This design was run with modified .lib files in place of the original ASAP7 PDK's. Gate delays, capacitances and power were changed (see the excerpt below), so these are not the results of the original ASAP7. The PDK's .lef, .gds and wire RC files are unchanged.

`config.mk`:
```
export PLATFORM = asap7
export DESIGN_NAME = seg_scan_driver
export DESIGN_NICKNAME = d
export VERILOG_FILES = /design/src/rtl/seg_scan_driver.sv
export SDC_FILE = /design/constraint.sdc
export NUM_CORES = 1
export LEC_CHECK = 0
export BUFFER_PORTS_ARGS = -buffer_cell BUFx2_ASAP7_75t_R
export CORE_ASPECT_RATIO = 0.9
export CORE_MARGIN = 2
export CORE_UTILIZATION = 55
export CORNER = TC
export DETAILED_ROUTE_END_ITERATION = 8
export PLACE_DENSITY_LB_ADDON = 0.25
export SETUP_SLACK_MARGIN = 10.0
export SLEW_MARGIN = 20
export SYNTH_ARGS = -nofsm -noshare
export SYNTH_HDL_FRONTEND = slang
export SYNTH_SLANG_ARGS = --single-unit
export TC_NLDM_LIB_FILES = /design/modified/asap7sc7p5t_AO_RVT_TT_nldm_211120.lib /design/modified/asap7sc7p5t_INVBUF_RVT_TT_nldm_220122.lib /design/modified/asap7sc7p5t_OA_RVT_TT_nldm_211120.lib /design/modified/asap7sc7p5t_SIMPLE_RVT_TT_nldm_211120.lib /design/modified/asap7sc7p5t_SEQ_RVT_TT_nldm_220123.lib
```
`constraint.sdc`:
```
# times in ps, capacitances in fF
create_clock -name clk -period 592 [get_ports clk]
set_clock_uncertainty 5 [all_clocks]
set_input_delay 177.6 -clock clk [delete_from_list [all_inputs] [get_ports clk]]
set_output_delay 177.6 -clock clk [all_outputs]
set_load 1 [all_outputs]
```
`src/rtl/seg_scan_driver.sv`:
```
// Multiplexed 8-digit seven-segment driver: battery level (BCD), gear and charge dot.
// Optional macro LEADING_ZERO_BLANK_EN suppresses a zero tens digit.
module seg_scan_driver #(
    parameter int SCAN_DIV  = 1000,
    parameter int BLINK_DIV = 250000,
    parameter int LOW_BATT  = 10
) (
    input  logic       clk,
    input  logic       rst_n,
    input  logic [6:0] battery,
    input  logic [1:0] gear,
    input  logic       charging,
    output logic [7:0] seg,
    output logic [7:0] dig_sel
);

    localparam int SCAN_W  = $clog2(SCAN_DIV);
    localparam int BLINK_W = (BLINK_DIV > 1) ? $clog2(BLINK_DIV) : 1;
    localparam logic [SCAN_W-1:0]  SCAN_MAX   = SCAN_W'(SCAN_DIV - 1);
    localparam logic [BLINK_W-1:0] BLINK_MAX  = BLINK_W'(BLINK_DIV - 1);
    localparam logic [6:0]         LOW_BATT_V = 7'(LOW_BATT);

    localparam logic [1:0] ST_IDLE = 2'd0;
    localparam logic [1:0] ST_CONV = 2'd1;
    localparam logic [1:0] ST_DONE = 2'd2;

    function automatic logic [6:0] seg_encode(input logic [3:0] digit);
        logic [6:0] enc;
        case (digit)
            4'd0:    enc = 7'h3F;
            4'd1:    enc = 7'h06;
            4'd2:    enc = 7'h5B;
            4'd3:    enc = 7'h4F;
            4'd4:    enc = 7'h66;
            4'd5:    enc = 7'h6D;
            4'd6:    enc = 7'h7D;
            4'd7:    enc = 7'h07;
            4'd8:    enc = 7'h7F;
            4'd9:    enc = 7'h6F;
            default: enc = 7'h00;
        endcase
        return enc;
    endfunction

    function automatic logic [6:0] clamp_battery(input logic [6:0] raw);
        return (raw > 7'd99) ? 7'd99 : raw;
    endfunction

    logic [SCAN_W-1:0]  scan_cnt_q, scan_cnt_d;
    logic [2:0]         digit_idx_q, digit_idx_d;
    logic [BLINK_W-1:0] blink_cnt_q, blink_cnt_d;
    logic               blink_phase_q, blink_phase_d;
    logic [6:0]         snap_battery_q, snap_battery_d;
    logic [1:0]         snap_gear_q, snap_gear_d;
    logic               snap_charging_q, snap_charging_d;
    logic [1:0]         state_q, state_d;
    logic [6:0]         rem_q, rem_d;
    logic [3:0]         tens_q, tens_d;
    logic [3:0]         disp_tens_q, disp_tens_d;
    logic [3:0]         disp_ones_q, disp_ones_d;
    logic [7:0]         seg_q, seg_d;
    logic [7:0]         dig_sel_q, dig_sel_d;
    logic               scan_tc_s, frame_s, blink_tc_s, blank_s;

    // Scan and blink timebases plus frame-boundary snapshot.
    always_comb begin
        scan_tc_s   = (scan_cnt_q == SCAN_MAX);
        frame_s     = scan_tc_s && (digit_idx_q == 3'd7);
        blink_tc_s  = (blink_cnt_q == BLINK_MAX);
        scan_cnt_d  = scan_tc_s ? '0 : scan_cnt_q + SCAN_W'(1);
        digit_idx_d = scan_tc_s ? digit_idx_q + 3'd1 : digit_idx_q;
        blink_cnt_d = blink_tc_s ? '0 : blink_cnt_q + BLINK_W'(1);
        blink_phase_d = blink_tc_s ? ~blink_phase_q : blink_phase_q;
        if (frame_s) begin
            snap_battery_d  = clamp_battery(battery);
            snap_gear_d     = gear;
            snap_charging_d = charging;
        end else begin
            snap_battery_d  = snap_battery_q;
            snap_gear_d     = snap_gear_q;
            snap_charging_d = snap_charging_q;
        end
    end

    // Repeated-subtraction BCD conversion; a frame boundary always restarts it.
    always_comb begin
        state_d     = state_q;
        rem_d       = rem_q;
        tens_d      = tens_q;
        disp_tens_d = disp_tens_q;
        disp_ones_d = disp_ones_q;
        if (frame_s) begin
            state_d = ST_CONV;
            rem_d   = clamp_battery(battery);
            tens_d  = 4'd0;
        end else begin
            case (state_q)
                ST_IDLE: state_d = ST_IDLE;
                ST_CONV: begin
                    if (rem_q >= 7'd10) begin
                        rem_d  = rem_q - 7'd10;
                        tens_d = tens_q + 4'd1;
                    end else begin
                        state_d = ST_DONE;
                    end
                end
                ST_DONE: begin
                    disp_tens_d = tens_q;
                    disp_ones_d = rem_q[3:0];
                    state_d     = ST_IDLE;
                end
                default: state_d = ST_IDLE;
            endcase
        end
    end

    // Segment pattern for the digit currently selected; registered with dig_sel.
    always_comb begin
        blank_s   = (snap_battery_q < LOW_BATT_V) && !snap_charging_q && !blink_phase_q;
        dig_sel_d = ~(8'b0000_0001 << digit_idx_q);
        case (digit_idx_q)
            3'd0: begin
                if (blank_s) begin
                    seg_d = 8'h00;
                end else begin
                    seg_d = {snap_charging_q, seg_encode(disp_ones_q)};
                end
            end
            3'd1: begin
                if (blank_s) begin
                    seg_d = 8'h00;
                end else begin
`ifdef LEADING_ZERO_BLANK_EN
                    seg_d = (disp_tens_q == 4'd0) ? 8'h00 : {1'b0, seg_encode(disp_tens_q)};
`else
                    seg_d = {1'b0, seg_encode(disp_tens_q)};
`endif
                end
            end
            3'd3:    seg_d = {1'b0, seg_encode({2'b00, snap_gear_q})};
            default: seg_d = 8'h00;
        endcase
    end

    // State registers.
    always_ff @(posedge clk or negedge rst_n) begin
        if (!rst_n) begin
            scan_cnt_q      <= '0;
            digit_idx_q     <= 3'd0;
            blink_cnt_q     <= '0;
            blink_phase_q   <= 1'b1;
            snap_battery_q  <= 7'd0;
            snap_gear_q     <= 2'd0;
            snap_charging_q <= 1'b0;
            state_q         <= ST_IDLE;
            rem_q           <= 7'd0;
            tens_q          <= 4'd0;
            disp_tens_q     <= 4'd0;
            disp_ones_q     <= 4'd0;
            seg_q           <= 8'h00;
            dig_sel_q       <= 8'hFF;
        end else begin
            scan_cnt_q      <= scan_cnt_d;
            digit_idx_q     <= digit_idx_d;
            blink_cnt_q     <= blink_cnt_d;
            blink_phase_q   <= blink_phase_d;
            snap_battery_q  <= snap_battery_d;
            snap_gear_q     <= snap_gear_d;
            snap_charging_q <= snap_charging_d;
            state_q         <= state_d;
            rem_q           <= rem_d;
            tens_q          <= tens_d;
            disp_tens_q     <= disp_tens_d;
            disp_ones_q     <= disp_ones_d;
            seg_q           <= seg_d;
            dig_sel_q       <= dig_sel_d;
        end
    end

    assign seg     = seg_q;
    assign dig_sel = dig_sel_q;

endmodule
```
`asap7_excerpts/config.mk`:
```
# Excerpt of asap7/config.mk
# A value set with ?= is a default, which the design's own settings replace.
export DONT_USE_CELLS          = *x1p*_ASAP7* *xp*_ASAP7*
export DONT_USE_CELLS          += SDF* ICG*
export IO_PLACER_H             ?= M4
export IO_PLACER_V             ?= M5
export MIN_ROUTING_LAYER       ?= M2
export MIN_CLK_ROUTING_LAYER   ?= M4
export MAX_ROUTING_LAYER       ?= M7
```
`asap7_excerpts/tech.lef`:
```
# Excerpt of asap7/lef/asap7_tech_1x_201209.lef
LAYER M1
  TYPE ROUTING ;
  DIRECTION VERTICAL ;
  PITCH 0.036 ;
  WIDTH 0.018 ;
END M1
LAYER M2
  TYPE ROUTING ;
  DIRECTION HORIZONTAL ;
  WIDTH 0.018 ;
  PITCH 0.045 0.036 ;
END M2
LAYER M3
  TYPE ROUTING ;
  DIRECTION VERTICAL ;
  PITCH 0.036 ;
  WIDTH 0.018 ;
END M3
LAYER M4
  TYPE ROUTING ;
  DIRECTION HORIZONTAL ;
  PITCH 0.048 ;
  WIDTH 0.024 ;
END M4
LAYER M5
  TYPE ROUTING ;
  DIRECTION VERTICAL ;
  PITCH 0.048 ;
  WIDTH 0.024 ;
END M5
LAYER M6
  TYPE ROUTING ;
  DIRECTION HORIZONTAL ;
  PITCH 0.064 ;
  WIDTH 0.032 ;
END M6
LAYER M7
  TYPE ROUTING ;
  DIRECTION VERTICAL ;
  PITCH 0.064 ;
  WIDTH 0.032 ;
  TYPE ROUTING ;
  DIRECTION VERTICAL ;
END M7
# Excerpt of asap7/lef/asap7sc7p5t_28_R_1x_220121a.lef
SITE asap7sc7p5t
  CLASS CORE ;
  SIZE 0.054 BY 0.270 ;
END asap7sc7p5t
```
`asap7_excerpts/setRC.tcl`:
```
# Excerpt of asap7/setRC.tcl
# Resistance in kohm and capacitance in fF, per um of wire. Final timing uses extracted values instead.
set_layer_rc -layer M2 -resistance 4.62311E-02 -capacitance 1.84542E-01
set_layer_rc -layer M3 -resistance 3.63251E-02 -capacitance 1.53955E-01
set_layer_rc -layer M4 -resistance 2.03083E-02 -capacitance 1.89434E-01
set_layer_rc -layer M5 -resistance 1.93005E-02 -capacitance 1.71593E-01
set_layer_rc -layer M6 -resistance 1.18619E-02 -capacitance 1.76146E-01
set_layer_rc -layer M7 -resistance 1.25311E-02 -capacitance 1.47030E-01
set_wire_rc -signal -resistance 3.23151E-02 -capacitance 1.73323E-01
set_wire_rc -clock -resistance 5.13971E-02 -capacitance 1.44549E-01
```
`asap7_excerpts/modified/cells.lib`:
```
/* modified .lib: these are not the original PDK's values */
/* An excerpt, not the whole library; the values are the modified ones that the flow read. Cells:
   for some kinds of gate, the type with the most total area after synthesis. It also covers part of
   the worst setup path after layout. Some of that path's arcs have their delay table, with only the
   index points near the path's slews and loads. Where several tables fit an arc's edges, the
   slowest sets its delay; tables that set no delay on this path are left out. Further tables are
   examples, with their first few index points only. All files have the units and conditions of the
   first. Other cells, attributes and tables are omitted. */
/* /design/modified/asap7sc7p5t_AO_RVT_TT_nldm_211120.lib (modified) */
library (asap7sc7p5t_AO_RVT_TT_nldm_211120) {
  delay_model : table_lookup;
  capacitive_load_unit (1,ff);
  leakage_power_unit : "1pW";
  time_unit : "1ps";
  voltage_unit : "1V";
  nom_voltage : 0.7;
  lu_table_template (delay_template_7x7_x1) {
    variable_1 : input_net_transition;
    variable_2 : total_output_net_capacitance;
  }
  cell (AO21x1_ASAP7_75t_R) {
    area : 0.08748;
    leakage_power () {
      value : 151.666;
    }
    pin (Y) {
      direction : output;
      function : "(A1 * A2) + (B)";
      timing () {
        related_pin : "A1";
        timing_sense : positive_unate;
        timing_type : combinational;
        cell_rise (delay_template_7x7_x1) {
          index_1 ("5, 10");
          index_2 ("0.72, 1.44, 2.88");
          values ( \
            "21.7088, 25.9696, 33.7121", \
            "23.1512, 27.41, 35.1454" \
          );
        }
      }
    }
    pin (A1) {
      direction : input;
      capacitance : 0.561585;
    }
    pin (A2) {
      direction : input;
      capacitance : 0.57572;
    }
    pin (B) {
      direction : input;
      capacitance : 0.576444;
    }
  }
}
/* /design/modified/asap7sc7p5t_INVBUF_RVT_TT_nldm_220122.lib (modified) */
library (asap7sc7p5t_INVBUF_RVT_TT_nldm_211120) {
  lu_table_template (delay_template_7x7_x1) {
    variable_1 : input_net_transition;
    variable_2 : total_output_net_capacitance;
  }
  cell (BUFx2_ASAP7_75t_R) {
    area : 0.0729;
    leakage_power () {
      value : 184.175;
    }
    pin (Y) {
      direction : output;
      function : "A";
      timing () {
        related_pin : "A";
        timing_sense : positive_unate;
        timing_type : combinational;
        cell_rise (delay_template_7x7_x1) {
          index_1 ("5, 10");
          index_2 ("1.44, 2.88, 5.76");
          values ( \
            "19.0244, 22.7491, 29.4611", \
            "21.0214, 24.6679, 31.5028" \
          );
        }
      }
    }
    pin (A) {
      direction : input;
      capacitance : 0.59305;
    }
  }
  cell (INVx1_ASAP7_75t_R) {
    area : 0.04374;
    leakage_power () {
      value : 73.6687;
    }
    pin (Y) {
      direction : output;
      function : "!A";
      timing () {
        related_pin : "A";
        timing_sense : negative_unate;
        timing_type : combinational;
        cell_rise (delay_template_7x7_x1) {
          index_1 ("5, 10, 20");
          index_2 ("0.72, 1.44");
          values ( \
            "11.7422, 16.7301", \
            "14.7889, 19.747", \
            "19.7084, 25.9566" \
          );
        }
      }
    }
    pin (A) {
      direction : input;
      capacitance : 0.533138;
    }
  }
}
/* /design/modified/asap7sc7p5t_OA_RVT_TT_nldm_211120.lib (modified) */
library (asap7sc7p5t_OA_RVT_TT_nldm_211120) {
  lu_table_template (delay_template_7x7_x1) {
    variable_1 : input_net_transition;
    variable_2 : total_output_net_capacitance;
  }
  cell (OA21x2_ASAP7_75t_R) {
    area : 0.10206;
    leakage_power () {
      value : 291.628;
    }
    pin (Y) {
      direction : output;
      function : "(A1 * B) + (A2 * B)";
      timing () {
        related_pin : "A1";
        timing_sense : positive_unate;
        timing_type : combinational;
        cell_rise (delay_template_7x7_x1) {
          index_1 ("5, 10");
          index_2 ("1.44, 2.88");
          values ( \
            "21.8763, 25.7012", \
            "23.4537, 27.276" \
          );
        }
      }
    }
    pin (A1) {
      direction : input;
      capacitance : 0.576871;
    }
    pin (A2) {
      direction : input;
      capacitance : 0.608287;
    }
    pin (B) {
      direction : input;
      capacitance : 0.59556;
    }
  }
}
/* /design/modified/asap7sc7p5t_SIMPLE_RVT_TT_nldm_211120.lib (modified) */
library (asap7sc7p5t_SIMPLE_RVT_TT_nldm_211120) {
  lu_table_template (delay_template_7x7_x1) {
    variable_1 : input_net_transition;
    variable_2 : total_output_net_capacitance;
  }
  power_lut_template (power_template_7x7_x1) {
    variable_1 : input_transition_time;
    variable_2 : total_output_net_capacitance;
  }
  cell (AND2x2_ASAP7_75t_R) {
    area : 0.08748;
    leakage_power () {
      value : 203.709;
    }
    pin (Y) {
      direction : output;
      function : "(A * B)";
    }
    pin (A) {
      direction : input;
      capacitance : 0.43016;
    }
    pin (B) {
      direction : input;
      capacitance : 0.468427;
    }
  }
  cell (AND2x4_ASAP7_75t_R) {
    area : 0.1458;
    pin (Y) {
      direction : output;
      function : "(A * B)";
      timing () {
        related_pin : "A";
        timing_sense : positive_unate;
        timing_type : combinational;
        cell_rise (delay_template_7x7_x1) {
          index_1 ("5, 10, 20");
          index_2 ("2.88, 5.76");
          values ( \
            "25.542, 30.3566", \
            "27.165, 31.9893", \
            "30.2031, 35.0083" \
          );
        }
      }
    }
    pin (A) {
      direction : input;
      capacitance : 0.91031;
    }
    pin (B) {
      direction : input;
      capacitance : 0.877911;
    }
  }
  cell (MAJx2_ASAP7_75t_R) {
    area : 0.13122;
    leakage_power () {
      value : 182.876;
    }
    pin (Y) {
      direction : output;
      function : "(A * B) + (A * C) + (B * C)";
      timing () {
        related_pin : "A";
        timing_sense : positive_unate;
        timing_type : combinational;
        cell_rise (delay_template_7x7_x1) {
          index_1 ("5, 10, 20");
          index_2 ("1.44, 2.88");
          values ( \
            "28.7846, 33.8923", \
            "30.744, 35.8416", \
            "35.0406, 40.1182" \
          );
        }
      }
    }
    pin (A) {
      direction : input;
      capacitance : 0.597618;
    }
    pin (B) {
      direction : input;
      capacitance : 1.12771;
    }
    pin (C) {
      direction : input;
      capacitance : 0.95901;
    }
  }
  cell (NAND2x1_ASAP7_75t_R) {
    area : 0.08748;
    leakage_power () {
      value : 92.1479;
    }
    pin (Y) {
      direction : output;
      function : "(!A) + (!B)";
      timing () {
        related_pin : "A";
        timing_sense : negative_unate;
        timing_type : combinational;
        cell_rise (delay_template_7x7_x1) {
          index_1 ("5, 10");
          index_2 ("0.72, 1.44, 2.88");
          values ( \
            "16.9147, 21.7463, 31.1702", \
            "19.7108, 24.701, 34.0934" \
          );
        }
      }
    }
    pin (A) {
      direction : input;
      capacitance : 0.960478;
    }
    pin (B) {
      direction : input;
      capacitance : 0.960621;
    }
  }
  cell (NOR2x1_ASAP7_75t_R) {
    area : 0.08748;
    leakage_power () {
      value : 105.861;
    }
    pin (Y) {
      direction : output;
      function : "(!A * !B)";
      timing () {
        related_pin : "A";
        timing_sense : negative_unate;
        timing_type : combinational;
        cell_rise (delay_template_7x7_x1) {
          index_1 ("5, 10, 20");
          index_2 ("0.72, 1.44, 2.88");
          values ( \
            "12.8197, 16.695, 24.3296", \
            "14.8966, 18.8025, 26.4767", \
            "18.1941, 22.5404, 30.2558" \
          );
        }
      }
    }
    pin (A) {
      direction : input;
      capacitance : 0.841142;
    }
    pin (B) {
      direction : input;
      capacitance : 0.854431;
    }
  }
  cell (OR3x1_ASAP7_75t_R) {
    area : 0.08748;
    leakage_power () {
      value : 113.604;
    }
    pin (Y) {
      direction : output;
      function : "(A) + (B) + (C)";
      timing () {
        related_pin : "A";
        timing_sense : positive_unate;
        timing_type : combinational;
        cell_fall (delay_template_7x7_x1) {
          index_1 ("20, 40");
          index_2 ("1.44, 2.88, 5.76");
          values ( \
            "59.1724, 69.6989, 88.0491", \
            "69.0572, 79.6975, 97.9983" \
          );
        }
      }
      internal_power () {
        related_pin : "C";
        rise_power (power_template_7x7_x1) {
          index_1 ("5, 10, 20");
          index_2 ("0.72, 1.44, 2.88");
          values ( \
            "0.0946664, 0.0986272, 0.102044", \
            "0.0911761, 0.0950632, 0.0991005", \
            "0.0875431, 0.0905826, 0.0939043" \
          );
        }
      }
    }
    pin (A) {
      direction : input;
      capacitance : 0.656575;
    }
    pin (B) {
      direction : input;
      capacitance : 0.613899;
    }
    pin (C) {
      direction : input;
      capacitance : 0.614216;
    }
  }
  cell (OR4x2_ASAP7_75t_R) {
    area : 0.11664;
    pin (Y) {
      direction : output;
      function : "(A) + (B) + (C) + (D)";
      timing () {
        related_pin : "D";
        timing_sense : positive_unate;
        timing_type : combinational;
        cell_fall (delay_template_7x7_x1) {
          index_1 ("20, 40, 80");
          index_2 ("1.44, 2.88");
          values ( \
            "86.0562, 94.426", \
            "92.0415, 100.433", \
            "101.995, 110.545" \
          );
        }
      }
    }
    pin (A) {
      direction : input;
      capacitance : 0.65962;
    }
    pin (B) {
      direction : input;
      capacitance : 0.61225;
    }
    pin (C) {
      direction : input;
      capacitance : 0.60864;
    }
    pin (D) {
      direction : input;
      capacitance : 0.627969;
    }
  }
  cell (OR5x1_ASAP7_75t_R) {
    area : 0.11664;
    pin (Y) {
      direction : output;
      function : "(A) + (B) + (C) + (D) + (E)";
      timing () {
        related_pin : "E";
        timing_sense : positive_unate;
        timing_type : combinational;
        cell_fall (delay_template_7x7_x1) {
          index_1 ("40, 80");
          index_2 ("2.88, 5.76");
          values ( \
            "112.95, 134.056", \
            "121.908, 143.209" \
          );
        }
      }
    }
    pin (A) {
      direction : input;
      capacitance : 0.573494;
    }
    pin (B) {
      direction : input;
      capacitance : 0.52133;
    }
    pin (C) {
      direction : input;
      capacitance : 0.519487;
    }
    pin (D) {
      direction : input;
      capacitance : 0.520186;
    }
    pin (E) {
      direction : input;
      capacitance : 0.561598;
    }
  }
  cell (TIEHIx1_ASAP7_75t_R) {
    area : 0.04374;
    leakage_power () {
      value : 1.08727;
    }
    pin (H) {
      direction : output;
      function : "1";
    }
  }
  cell (XNOR2x2_ASAP7_75t_R) {
    area : 0.16038;
    leakage_power () {
      value : 411.574;
    }
    pin (Y) {
      direction : output;
      function : "(A * B) + (!A * !B)";
      internal_power () {
        related_pin : "B";
        when : "!A";
        rise_power (power_template_7x7_x1) {
          index_1 ("5, 10, 20");
          index_2 ("1.44, 2.88, 5.76");
          values ( \
            "0.783506, 0.796046, 0.80837", \
            "0.777171, 0.789192, 0.801064", \
            "0.767843, 0.779864, 0.792411" \
          );
        }
      }
    }
    pin (A) {
      direction : input;
      capacitance : 1.11855;
    }
    pin (B) {
      direction : input;
      capacitance : 1.0814;
    }
  }
  cell (XOR2x2_ASAP7_75t_R) {
    area : 0.16038;
    pin (Y) {
      direction : output;
      function : "(A * !B) + (!A * B)";
      timing () {
        related_pin : "B";
        timing_sense : negative_unate;
        timing_type : combinational;
        when : "A";
        cell_rise (delay_template_7x7_x1) {
          index_1 ("20, 40, 80, 160");
          index_2 ("1.44, 2.88, 5.76");
          values ( \
            "58.1187, 63.9554, 73.9796", \
            "67.1682, 73.1063, 83.124", \
            "80.0825, 85.916, 95.9261", \
            "98.4771, 104.351, 114.379" \
          );
        }
      }
    }
    pin (A) {
      direction : input;
      capacitance : 1.05896;
    }
    pin (B) {
      direction : input;
      capacitance : 1.11784;
    }
  }
}
/* /design/modified/asap7sc7p5t_SEQ_RVT_TT_nldm_220123.lib (modified) */
library (asap7sc7p5t_SEQ_RVT_TT_nldm_220123) {
  lu_table_template (delay_template_7x7) {
    variable_1 : input_net_transition;
    variable_2 : total_output_net_capacitance;
  }
  power_lut_template (passive_power_template_7x1) {
    variable_1 : input_transition_time;
  }
  cell (DFFASRHQNx1_ASAP7_75t_R) {
    area : 0.37908;
    leakage_power () {
      value : 481.887;
    }
    pin (QN) {
      direction : output;
      function : "IQN";
      timing () {
        related_pin : "CLK";
        timing_sense : non_unate;
        timing_type : rising_edge;
        cell_fall (delay_template_7x7) {
          index_1 ("20, 40");
          index_2 ("2.88, 5.76, 11.52");
          values ( \
            "93.275, 110.602, 138.493", \
            "100.586, 117.918, 145.829" \
          );
        }
      }
    }
    pin (CLK) {
      direction : input;
      capacitance : 0.430496;
      internal_power () {
        when : "(!D * !RESETN * !SETN * !QN)";
        rise_power (passive_power_template_7x1) {
          index_1 ("5, 10");
          values ( \
            "0.264344, 0.261467" \
          );
        }
      }
    }
    pin (D) {
      direction : input;
      capacitance : 0.522361;
    }
    pin (RESETN) {
      direction : input;
      capacitance : 0.688005;
    }
    pin (SETN) {
      direction : input;
      capacitance : 1.00389;
    }
    ff (IQN,IQNN) {
      clear : "!SETN";
      clocked_on : "CLK";
      next_state : "!D";
      preset : "!RESETN";
    }
  }
}
```
The following results are with the modified .lib, not the original.
Cells and area after synthesis, for the excerpt's cell types
instances and area
  library cell      count  area (sq um)
  DFFASRHQNx1       78     29.568
  OR3x1             30     2.624
  XNOR2x2           16     2.566
  INVx1             53     2.318
  AND2x2            22     1.925
  NAND2x1           18     1.575
  OA21x2            15     1.531
  XOR2x2            9      1.443
  AO21x1            14     1.225
  BUFx2             9      0.656
  NOR2x1            5      0.437
  MAJx2             2      0.262
  OR5x1             2      0.233
  AND2x4            1      0.146
  OR4x2             1      0.117
  TIEHIx1           1      0.044
  other types (16)  75     8.529
  all cells         351    55.200

Slew, load and delay along the final worst setup path
Loads are pin plus wire capacitance. Wire resistance can move a delay away from a plain table lookup.

start of the path
  path kind = register -> register
  clock arrival at the launching flip-flop = 74.1 ps

arcs
  library cell  pins       edge in and out  wire delay to the input (ps)  input transition (ps)  load capacitance (fF)  cell delay (ps)
  DFFASRHQNx1   CLK to QN  rise to fall     0.0                           38.2                   4.39                   108.6
  OR4x2         D to Y     fall to fall     0.5                           65.0                   1.92                   101.0
  OR3x1         A to Y     fall to fall     0.3                           34.5                   3.30                   79.5
  OR5x1         E to Y     fall to fall     0.5                           53.6                   3.64                   121.5
  XOR2x2        B to Y     fall to rise     0.3                           68.1                   1.01                   74.5
  AND2x4        A to Y     rise to rise     0.1                           17.9                   0.63                   25.8

end of the path
  data arrival time = 586.6 ps
  data required time = 641.9 ps
  slack = 55.3 ps

The following results are with the modified .lib, not the original.
==> qor.txt <==
status - complete, no violations
Mapped Area - 55.2 um^2
WL final - 889 um
GR peak layer - M2
gr ovfl total - 0
WL per Instance - 1.66 um
DRC violations left - 0
CP Launch Type - flop
#FFs+latches synth - 78
WHS - 64.9 ps
Area Overhead vs Synth - 16.1%
DR pass1 iterations - 3
share of cells above drive strength 1 - 0.271
ordered cell list for the critical path - OR4x2 > OR3x1 > OR5x1 > XOR2x2 > AND2x4
CTS tree - done
DIE AREA - 197 um^2
Post-CTS Setup Bufs - 0
Routability Congestion - 0.557
Synth cell types - 32
Worst Max-Slew Pin Slew - 203 ps
via count - 3,448
post-cts resize count - 0
Final HPWL DP - 675 um
vias per inst - 6.43
critical path capture point type - flop
Syn Area/Cell - 0.157 um^2
Synth Instances - 351
Post-CTS Hold Buffers - 0
slowest CP cell - OR5x1
most frequent cells in the layout - DFFASRHQNx1 (78), TIEHIx1 (78), INVx1 (53), BUFx2 (36), OR3x1 (30)
post-route ant nets - 0
post-route cell area - 64.1 um^2
dpl cell area - 62.4 um^2
Clock Tree Buf Depth - 2
largest net degree at the start of global routing - 41
Filler cells - 502
Inst Count DP - 520
setup TNS - 0 ps
cts bufs inserted - 9
max-slew violation count - 0
antenna cells - 0
CTS clk-pin slew, worst paths - 42 ps
min Tclk post-route - 537 ps
HP Class - flop to flop
cell family with most CP delay - simple AND/OR/NAND/NOR gates
Starting Density - 0.574
Iteration-0 DRC Markers - 126
Worst Path Max Fanout - 5
number of buffers added on ports - 27
Worst Path Buf+Inv - 0
PnR Total Power - 230 uW
# IOs - 28
period utilization - 0.907
# rows - 34
Arr. time, crit path - 587 ps
final-stage net count - 475
# H-tree levels - 3
Worst-Skew Late Latency - 75 ps
YS warnings - 1
PwrDens - 3580 nW/um^2
M3 usage - 0.107
GR Util M2 - 0.135
number of global-route vias before repair - 3,064
Root Driver - BUFx2
M4 Usage GRT - 0.0242
number of endpoints failing setup at the final stage - 0
GRT Total Usage - 0.0570
RSZ-0062 raised after global routing - false
Die X-Extent - 14.6 um
fmax - 1860 MHz
Critical Path RT - 642 ps
max_cap viols - 0
final hold viol count - 0
core area - 96.2 um^2
die height - 13.5 um
Reg2Reg Setup Slack - 55 ps
slew margin rel. - 0.366
CP peak stage delay - 121 ps
CTS Sinks - 78
P_leak - 72.0 nW
non-filler cells, final - 536
maximum vdd drop - 1590 uV
sequential element share of the synthesized area - 0.536
first-pass GRT wire length - 1480 um
Setup CP Type - flop to flop
-- state kept, by name, summed over array words and instances (netlist names) --
register	count
digit_idx_q	3
snap_gear_q	2
rem_q	7
blink_phase_q	1
disp_ones_q	4
tens_q	4
snap_charging_q	1
state_q	2
dig_sel	8
snap_battery_q	6
scan_cnt_q	10
disp_tens_q	4
seg	8
blink_cnt_q	18
-- synth_stat cells --
library cell	number	area share
BUFx2	9	0.012
OR2x2	7	0.011
TIEHIx1	1	0.00079
AND2x2	22	0.035
AND2x4	1	0.0026
OR5x1	2	0.0042
OA21x2	15	0.028
OR3x1	30	0.048
OA211x2	1	0.0021
NAND2x1	18	0.029
AOI21x1	9	0.019
XOR2x2	9	0.026
AND3x1	17	0.027
OAI21x1	13	0.027
AND4x1	1	0.0018
AO21x1	14	0.022
AO221x1	4	0.011
MAJx2	2	0.0048
AOI221x1	1	0.0037
INVx1	53	0.042
DFFASRHQNx1	78	0.54
AO211x2	1	0.0042
OA22x2	1	0.0026
OR4x2	1	0.0021
AOI211x1	2	0.0063
OR4x1	10	0.018
AO22x1	4	0.0095
AND5x1	1	0.0021
XNOR2x2	16	0.046
NOR2x1	5	0.0079
AO32x1	1	0.0021
AO222x2	2	0.0063
-- final timing paths --
check | startpoint | end | cells after the start
setup / recovery | blink_cnt_q[0] | blink_cnt_q[16] | 5
hold / removal | snap_battery_q[6] | snap_battery_q[6] | 1
setup reg to reg | blink_cnt_q[0] | blink_cnt_q[16] | 5
hold reg to reg | snap_battery_q[6] | snap_battery_q[6] | 1
max in group asynchronous | rst_n | dig_sel[6] | 2
min in group asynchronous | rst_n | blink_cnt_q[2] | 1
-- layer usage --
| metal | wire (um) | vias to the layer above |
|---|---|---|
| M1 | - | 1316 |
| M2 | 349 | 1940 |
| M3 | 433 | 167 |
| M4 | 85 | 25 |
| M5 | 20 | 0 |
| M6 | 0 | 0 |
| M7 | 0 | - |
-- worst register-to-register path: stages, from the launching register on --
cell and delay (ps):
DFFASRHQNx1 109, OR4x2 101, OR3x1 80, OR5x1 122
XOR2x2 75, AND2x4 26
-- cell type report --
cell class / instances / area [um^2] / area share
sequential: 78 / 29.6 / 0.461
clock inverter: 3 / 0.233 / 0.00364
tie: 78 / 3.41 / 0.0532
tap: 68 / 1.98 / 0.0309
inverter: 53 / 2.32 / 0.0362
timing repair buffer: 33 / 2.49 / 0.0389
clock buffer: 13 / 1.47 / 0.0230
multi-input combinational: 210 / 22.6 / 0.353
-- stage by stage --
step | util | setup WS, ps
floorplan | - | 61.9
global placement | 0.649 | 77.1
detailed placement | 0.649 | 66.8
CTS | 0.666 | 55.9
global route | 0.666 | 44.5
finish | 0.666 | 55.3
-- where the power goes --
part	internal, mW	switching [mW]
clock network	0.0666	0.0523
logic	0.00347	0.00779
registers	0.0986	0.000873
total	0.169	0.0610
-- cells by family after synthesis --
logic type               after synthesis  share of synthesized area
AND/OR/NAND/NOR                      115                      0.188
flip-flops                            78                      0.536
AO/OA/AOI/OAI                         68                      0.144
buffers and inverters                 62                     0.0539
XOR/XNOR                              25                     0.0726
adder cells (fa/ha/maj)                2                    0.00475
other                                  1                   0.000792
(Power assumes the default switching activity.)
